**src/rtl/mem_arbiter_rr_pkg.sv**
```systemverilog
// mem_arbiter_rr_pkg: arbitration mode encodings and index-width helper
package mem_arbiter_rr_pkg;
  localparam int ARB_RR = 0;
  localparam int ARB_FIXED = 1;
  function automatic int clog2(input int n);
    int w;
    for (w = 1; (1 << w) < n; w++);
    return w;
  endfunction
endpackage

```
**src/rtl/mem_arbiter_rr_if.sv**
```systemverilog
// mem_arbiter_rr_if: requester ports and single-port RAM bus of the arbiter
interface mem_arbiter_rr_if #(
  parameter int N_PORTS = 2,
  parameter int ADDR_W = 8,
  parameter int DATA_W = 8
);
  logic [N_PORTS-1:0] req_rd;
  logic [N_PORTS-1:0] req_wr;
  logic [N_PORTS*ADDR_W-1:0] addr;
  logic [N_PORTS*DATA_W-1:0] wdata;
  logic [DATA_W-1:0] ram_q;
  logic [ADDR_W-1:0] ram_addr;
  logic [DATA_W-1:0] ram_din;
  logic ram_wren;
  logic [N_PORTS-1:0] grant;
  logic [N_PORTS-1:0] rvalid;
  logic [N_PORTS*DATA_W-1:0] rdata;
  logic busy;
  modport master (output req_rd, req_wr, addr, wdata, ram_q,
                  input ram_addr, ram_din, ram_wren, grant, rvalid, rdata, busy);
  modport slave (input req_rd, req_wr, addr, wdata, ram_q,
                 output ram_addr, ram_din, ram_wren, grant, rvalid, rdata, busy);
endinterface

```
**src/rtl/mem_arbiter_rr_rr_arbiter.sv**
```systemverilog
// rr_arbiter: round-robin or fixed-priority winner selection with rotating pointer
module rr_arbiter #(
  parameter int N = 2,
  parameter int IW = 1
) (
  input  logic clk,
  input  logic rst,
  input  logic [N-1:0] req,
  input  logic mode,
  input  logic adv,
  output logic [N-1:0] gnt,
  output logic [IW-1:0] idx
);
  logic [IW-1:0] ptr;
  logic found;
  int j;
  // first requester at or after the search start, wrapping around
  always_comb begin
    gnt = '0;
    idx = '0;
    found = 1'b0;
    j = 0;
    for (int k = 0; k < N; k++) begin
      j = (mode ? 0 : int'(ptr)) + k;
      j = j >= N ? j - N : j;
      if (!found && req[j]) begin
        found = 1'b1;
        gnt[j] = 1'b1;
        idx = IW'(j);
      end
    end
  end
  // pointer moves just past the port that won, only in round-robin mode
  always_ff @(posedge clk)
    if (rst) ptr <= '0;
    else if (adv && !mode) ptr <= int'(idx) == N - 1 ? '0 : idx + 1'b1;
endmodule

```
**src/rtl/mem_arbiter_rr.sv**
```systemverilog
// mem_arbiter_rr: N-port arbiter sharing one pipelined single-port RAM
module mem_arbiter_rr import mem_arbiter_rr_pkg::*; #(
  parameter int N_PORTS = 2,
  parameter int ADDR_W = 8,
  parameter int DATA_W = 8,
  parameter int RD_LAT = 1,
  parameter int ARB_MODE = ARB_RR
) (
  input logic clk,
  input logic rst,
  mem_arbiter_rr_if.slave bus
);
  localparam int IW = clog2(N_PORTS);
  logic [N_PORTS-1:0] req, gnt;
  logic [IW-1:0] idx;
  logic adv, wr, rd;
  logic [RD_LAT:0] tv;
  logic [RD_LAT:0][IW-1:0] tp;
  assign req = bus.req_rd | bus.req_wr;
  assign adv = |req;
  assign wr = bus.req_wr[idx];
  assign rd = bus.req_rd[idx] & ~wr;
  assign bus.busy = |tv;
  rr_arbiter #(.N(N_PORTS), .IW(IW)) u_arb (
    .clk(clk),
    .rst(rst),
    .req(req),
    .mode(ARB_MODE == ARB_FIXED),
    .adv(adv),
    .gnt(gnt),
    .idx(idx)
  );
  // winner's access goes onto the RAM bus together with its grant pulse
  always_ff @(posedge clk)
    if (rst) begin
      bus.ram_addr <= '0;
      bus.ram_din <= '0;
      bus.ram_wren <= 1'b0;
      bus.grant <= '0;
    end else begin
      bus.grant <= gnt;
      bus.ram_wren <= adv & wr;
      if (adv) begin
        bus.ram_addr <= bus.addr[int'(idx)*ADDR_W +: ADDR_W];
        bus.ram_din <= bus.wdata[int'(idx)*DATA_W +: DATA_W];
      end
    end
  // read tags travel alongside the RAM latency so the last stage meets ram_q
  always_ff @(posedge clk)
    if (rst) begin
      tv <= '0;
      tp <= '0;
    end else begin
      tv <= {tv[RD_LAT-1:0], adv & rd};
      tp <= {tp[RD_LAT-1:0], idx};
    end
  // emerging tag steers ram_q into its port's held slice and strobes rvalid
  always_ff @(posedge clk)
    if (rst) begin
      bus.rvalid <= '0;
      bus.rdata <= '0;
    end else begin
      bus.rvalid <= tv[RD_LAT] ? N_PORTS'(1) << tp[RD_LAT] : '0;
      if (tv[RD_LAT]) bus.rdata[int'(tp[RD_LAT])*DATA_W +: DATA_W] <= bus.ram_q;
    end
endmodule

```
**src/flat_wrapper.sv**
```systemverilog
// flat-port wrapper written by rule: the top's interface ports become plain ports
module mem_arbiter_rr_flat import mem_arbiter_rr_pkg::*;
#(
  parameter int N_PORTS = 2,
  parameter int ADDR_W = 8,
  parameter int DATA_W = 8,
  parameter int RD_LAT = 1,
  parameter int ARB_MODE = ARB_RR
)
  (clk, rst, bus_req_rd, bus_req_wr, bus_addr, bus_wdata, bus_ram_q, bus_ram_addr, bus_ram_din, bus_ram_wren, bus_grant, bus_rvalid, bus_rdata, bus_busy);
  mem_arbiter_rr_if #(.N_PORTS(N_PORTS), .ADDR_W(ADDR_W), .DATA_W(DATA_W)) bus_i ();
  input logic clk;
  input logic rst;
  input wire logic [$bits(bus_i.req_rd)-1:0] bus_req_rd;
  input wire logic [$bits(bus_i.req_wr)-1:0] bus_req_wr;
  input wire logic [$bits(bus_i.addr)-1:0] bus_addr;
  input wire logic [$bits(bus_i.wdata)-1:0] bus_wdata;
  input wire logic [$bits(bus_i.ram_q)-1:0] bus_ram_q;
  output wire logic [$bits(bus_i.ram_addr)-1:0] bus_ram_addr;
  output wire logic [$bits(bus_i.ram_din)-1:0] bus_ram_din;
  output wire logic [$bits(bus_i.ram_wren)-1:0] bus_ram_wren;
  output wire logic [$bits(bus_i.grant)-1:0] bus_grant;
  output wire logic [$bits(bus_i.rvalid)-1:0] bus_rvalid;
  output wire logic [$bits(bus_i.rdata)-1:0] bus_rdata;
  output wire logic [$bits(bus_i.busy)-1:0] bus_busy;
  assign bus_i.req_rd = bus_req_rd;
  assign bus_i.req_wr = bus_req_wr;
  assign bus_i.addr = bus_addr;
  assign bus_i.wdata = bus_wdata;
  assign bus_i.ram_q = bus_ram_q;
  assign bus_ram_addr = bus_i.ram_addr;
  assign bus_ram_din = bus_i.ram_din;
  assign bus_ram_wren = bus_i.ram_wren;
  assign bus_grant = bus_i.grant;
  assign bus_rvalid = bus_i.rvalid;
  assign bus_rdata = bus_i.rdata;
  assign bus_busy = bus_i.busy;
  mem_arbiter_rr #(.N_PORTS(N_PORTS), .ADDR_W(ADDR_W), .DATA_W(DATA_W), .RD_LAT(RD_LAT), .ARB_MODE(ARB_MODE)) u_core (.clk(clk), .rst(rst), .bus(bus_i));
endmodule
```
**config.mk**
```make
export PLATFORM = asap7
export DESIGN_NAME = mem_arbiter_rr_flat
export DESIGN_NICKNAME = d
export VERILOG_FILES = /design/src/rtl/mem_arbiter_rr_pkg.sv /design/src/rtl/mem_arbiter_rr_if.sv /design/src/rtl/mem_arbiter_rr_rr_arbiter.sv /design/src/rtl/mem_arbiter_rr.sv /design/src/flat_wrapper.sv
export SDC_FILE = /design/constraint.sdc
export NUM_CORES = 1
export LEC_CHECK = 0
export ABC_CLOCK_PERIOD_IN_PS = 217
export BUFFER_PORTS_ARGS = -buffer_cell BUFx2_ASAP7_75t_R
export CORE_ASPECT_RATIO = 0.7
export CORE_MARGIN = 1.2
export CORE_UTILIZATION = 25
export CORNER = TC
export CTS_CLUSTER_SIZE = 40
export DETAILED_ROUTE_END_ITERATION = 10
export RECOVER_POWER = 100
export SETUP_SLACK_MARGIN = 30.0
export SLEW_MARGIN = 15
export SYNTH_ARGS = -nofsm -noshare
export SYNTH_HDL_FRONTEND = slang
export SYNTH_HIERARCHICAL = 1
export SYNTH_MINIMUM_KEEP_SIZE = 0
export SYNTH_SLANG_ARGS = --single-unit
```
**constraint.sdc**
```tcl
# times in ps, capacitances in fF
create_clock -name clk -period 217 [get_ports clk]
set_input_delay 10.85 -clock clk [delete_from_list [all_inputs] [get_ports clk]]
set_output_delay 10.85 -clock clk [all_outputs]
set_load 2 [all_outputs]
```
==> impl_metrics.yaml <==
status:
  status: "complete, no violations"
pwr:
  power_mw: 0.5305
  pwr-share-seq: 0.464
  p_int_mw: 0.4013
  power.switching_mw: 0.1292
  power_density_mw_per_mm2: 13350
  clockPowerShare: 0.325
  switching_share: 0.2435
  pwr-share-comb: 0.211
  vdd_drop_max_v: 0.003098
  leakagePower_nw: 38.36
clocking:
  clk_path_buf_depth: 2
  cts_tree: "done"
  cts.sinks: 42
  htreeDepth: 2
  insertion_delay_ps: 57
  cts_made_buffers: 5
  path_clk_slew_ps: 25
  cts-root-buf: "BUFx4"
placed_design:
  dp.cells: 370
  pre_cts_slack_ps: 1.635
  io_buffers: 83
  dp_hpwl_um: 479
  dpl_cell_area_um2: 35.08
  gp_congestion: 0.5292
floorplan:
  pin_count: 84
  initial_core_util: 0.2564
  rows: 32
  die_y_um: 11.20
  die_w_um: 14.97
  die_area_um2: 167.5
  coreArea_um2: 107.8
drt:
  post_drt_wl_per_cell_um: 1.573
  drc: 0
  drt-pass1-iter-count: 2
  vias_per_cell: 5.425
  routed_wirelength_um: 659
  ant_nets: 0
  drt_iter0_markers: 30
  vias: 2273
yosys:
  synthesis.area_um2: 27.63
  synth_seq_cells: 42
  yosys_warnings: 34
  syn_avg_cell_area_um2: 0.1217
  ys_seq_area_frac: 0.4433
  synth.distinct_cells: 20
  synth_cells: 227
sta:
  fin_setup_tns_ps: 0
  worst_slew_pin_slew_ps: 78.78
  finalCritPeriodShare: 0.9492
  fmax_ghz: 4.855
  final_hold_viol_count: 0
  period_minus_slack_ps: 206.0
  whs_ps: 3.236
  fin_worst_skew_ps: 2.146
  setup_ws_ps: 11.03
  setup_violations: 0
  rsz0062_at_grt: "true"
  final_max_slew_viol_count: 0
  relSlewSlack: 0.7538
global_routing:
  grt_pass1_vias: 2269
  grt_max_degree: 34
  grt_use_total: 0.04828
  grt_pass1_wl_um: 1035
  globalRouteOverflowTotal: 0
critical_path:
  timing.rr.end: "u_core/bus.ram_din[2]"
  reg2reg_depth: 5
  cp-start-kind: "flop"
  r2r-start: "u_core/u_arb/ptr"
  required_ps: 270
  critical_path_class: "reg -> reg"
  cp_max_fo: 18
  cpPeakStageDelay_ps: 55
  crit_buf_inv: 1
  arrival_ps: 259
  path_delay_family: "compound AO/OA/AOI/OAI gates"
  cp_slowest_cell: "DFFHQNx1"
  rrSetupSlack_ps: 11
  crit_chain: "OA21x2 -> NOR2x2 -> INVx2 -> AO21x1 -> OA211x2"
  critPathCaptureType: "flop"
layout:
  stdcell_area_um2: 39.73
  final_cell_mix: "BUFx2, INVx1, DFFHQNx1, OA211x2, AO21x1"
  area_growth_pct: 43.80
  fin_util: 0.3686
  drive_gt1_frac: 0.6225
  stdcell_count: 419
  final_nets: 400
  final_common_cell: "BUFx2"
  n_antenna_cell: 0
hold_path:
  min_path_cells: 3
  hold_path_class: "in -> reg"
  whs_endpoint: "u_core/bus.rdata[4]"
  hold_path.startpoint: "bus_ram_q[4]"
job:
  cap_violations: 0
[layer usage]
layer | part of all wire | global-route usage | wire (um) | vias to the layer above
M1 | - | - | - | 967
M4 | 0.12 | 0.03492 | 76 | 42
M7 | 0 | 0 | 0 | -
M6 | 0 | 0 | 0 | 0
M3 | 0.39 | 0.08336 | 257 | 142
M2 | 0.45 | 0.1044 | 294 | 1122
M5 | 0.047 | 0.01511 | 31 | 0
[power groups by stage]
| stage | sequential, mW | clock [mW] | combinational [mW] |
|---|---|---|---|
| 3_3_place_gp | 0.256 | 0 | 0.0961 |
| 5_1_grt | 0.247 | 0.184 | 0.118 |
| 3_5_place_dp | 0.256 | 0 | 0.0962 |
| 4_1_cts | 0.246 | 0.177 | 0.112 |
| 2_1_floorplan | 0.256 | 0 | 0.0649 |
| 6_report | 0.246 | 0.172 | 0.112 |
[what timing repair did]
action | 4_1_cts | 5_1_grt
setup endpoints to repair | 18 | 18
gates resized for setup | 12 | 0
pin swaps | 6 | 0
setup buffers | 0 | 0
hold endpoints to repair | 34 | 8
hold buffers | 34 | 6
gates cloned | 1 | 0
[how the worst max path moves through the flow]
stage,from,endpoint,cells past startpoint
floorplan,u_core/u_arb/ptr,u_core/bus.ram_din[6],7
global placement,bus_req_wr[1],u_core/bus.ram_din[6],7
detailed placement,bus_req_wr[1],u_core/bus.ram_din[6],7
CTS,u_core/u_arb/ptr,u_core/bus.ram_din[0],6
global route,u_core/u_arb/ptr,u_core/bus.ram_din[6],5
finish,u_core/u_arb/ptr,u_core/bus.ram_din[2],5
[layout make-up]
type	count	area (um2)
Tie cell	4	0.1750
Clock inverter	1	0.07290
Sequential cell	42	12.25
Timing Repair Buffer	132	9.900
Fill cell	522	68.04
Multi-Input combinational cell	123	12.36
Clock buffer	7	1.021
Inverter	46	2.085
Tap cell	64	1.866
[worst register-to-register path, stage by stage, from the launching register on]
cell and delay, ps:
DFFHQNx1 55, OA21x2 31, NOR2x2 18, INVx2 32, AO21x1 36, OA211x2 31
[synth_stat cells, drive strengths merged]
master	count	share of area
AND2	23	0.073
AND3	4	0.013
AO21	25	0.079
BUF	15	0.052
DFFHQN	42	0.44
INV	46	0.075
NAND2	10	0.032
NOR2	5	0.018
OA21	2	0.0074
OA211	32	0.14
OAI21	1	0.0042
OR2	19	0.060
OR3	1	0.0032
OR4	1	0.0037
TIELO	1	0.0016
[kinds of logic (layout without fill, tap and decap cells)]
kind of cell	count (synthesis)	after routing	synth area share
buf+inv	61	186	0.1266
compound gates	60	60	0.2259
flops	42	42	0.4433
other cells	1	4	0.001583
simple gates	63	63	0.2026
[flip-flops by register name, indices dropped and copies added (netlist names), 2 cells and up]
name and flops:
u_core/bus.rdata 16, u_core/tp 2, u_core/tv 2, u_core/bus.ram_din 8
u_core/bus.rvalid 2, u_core/bus.grant 2, u_core/bus.ram_addr 8
Power figures use the tool's default switching activity.
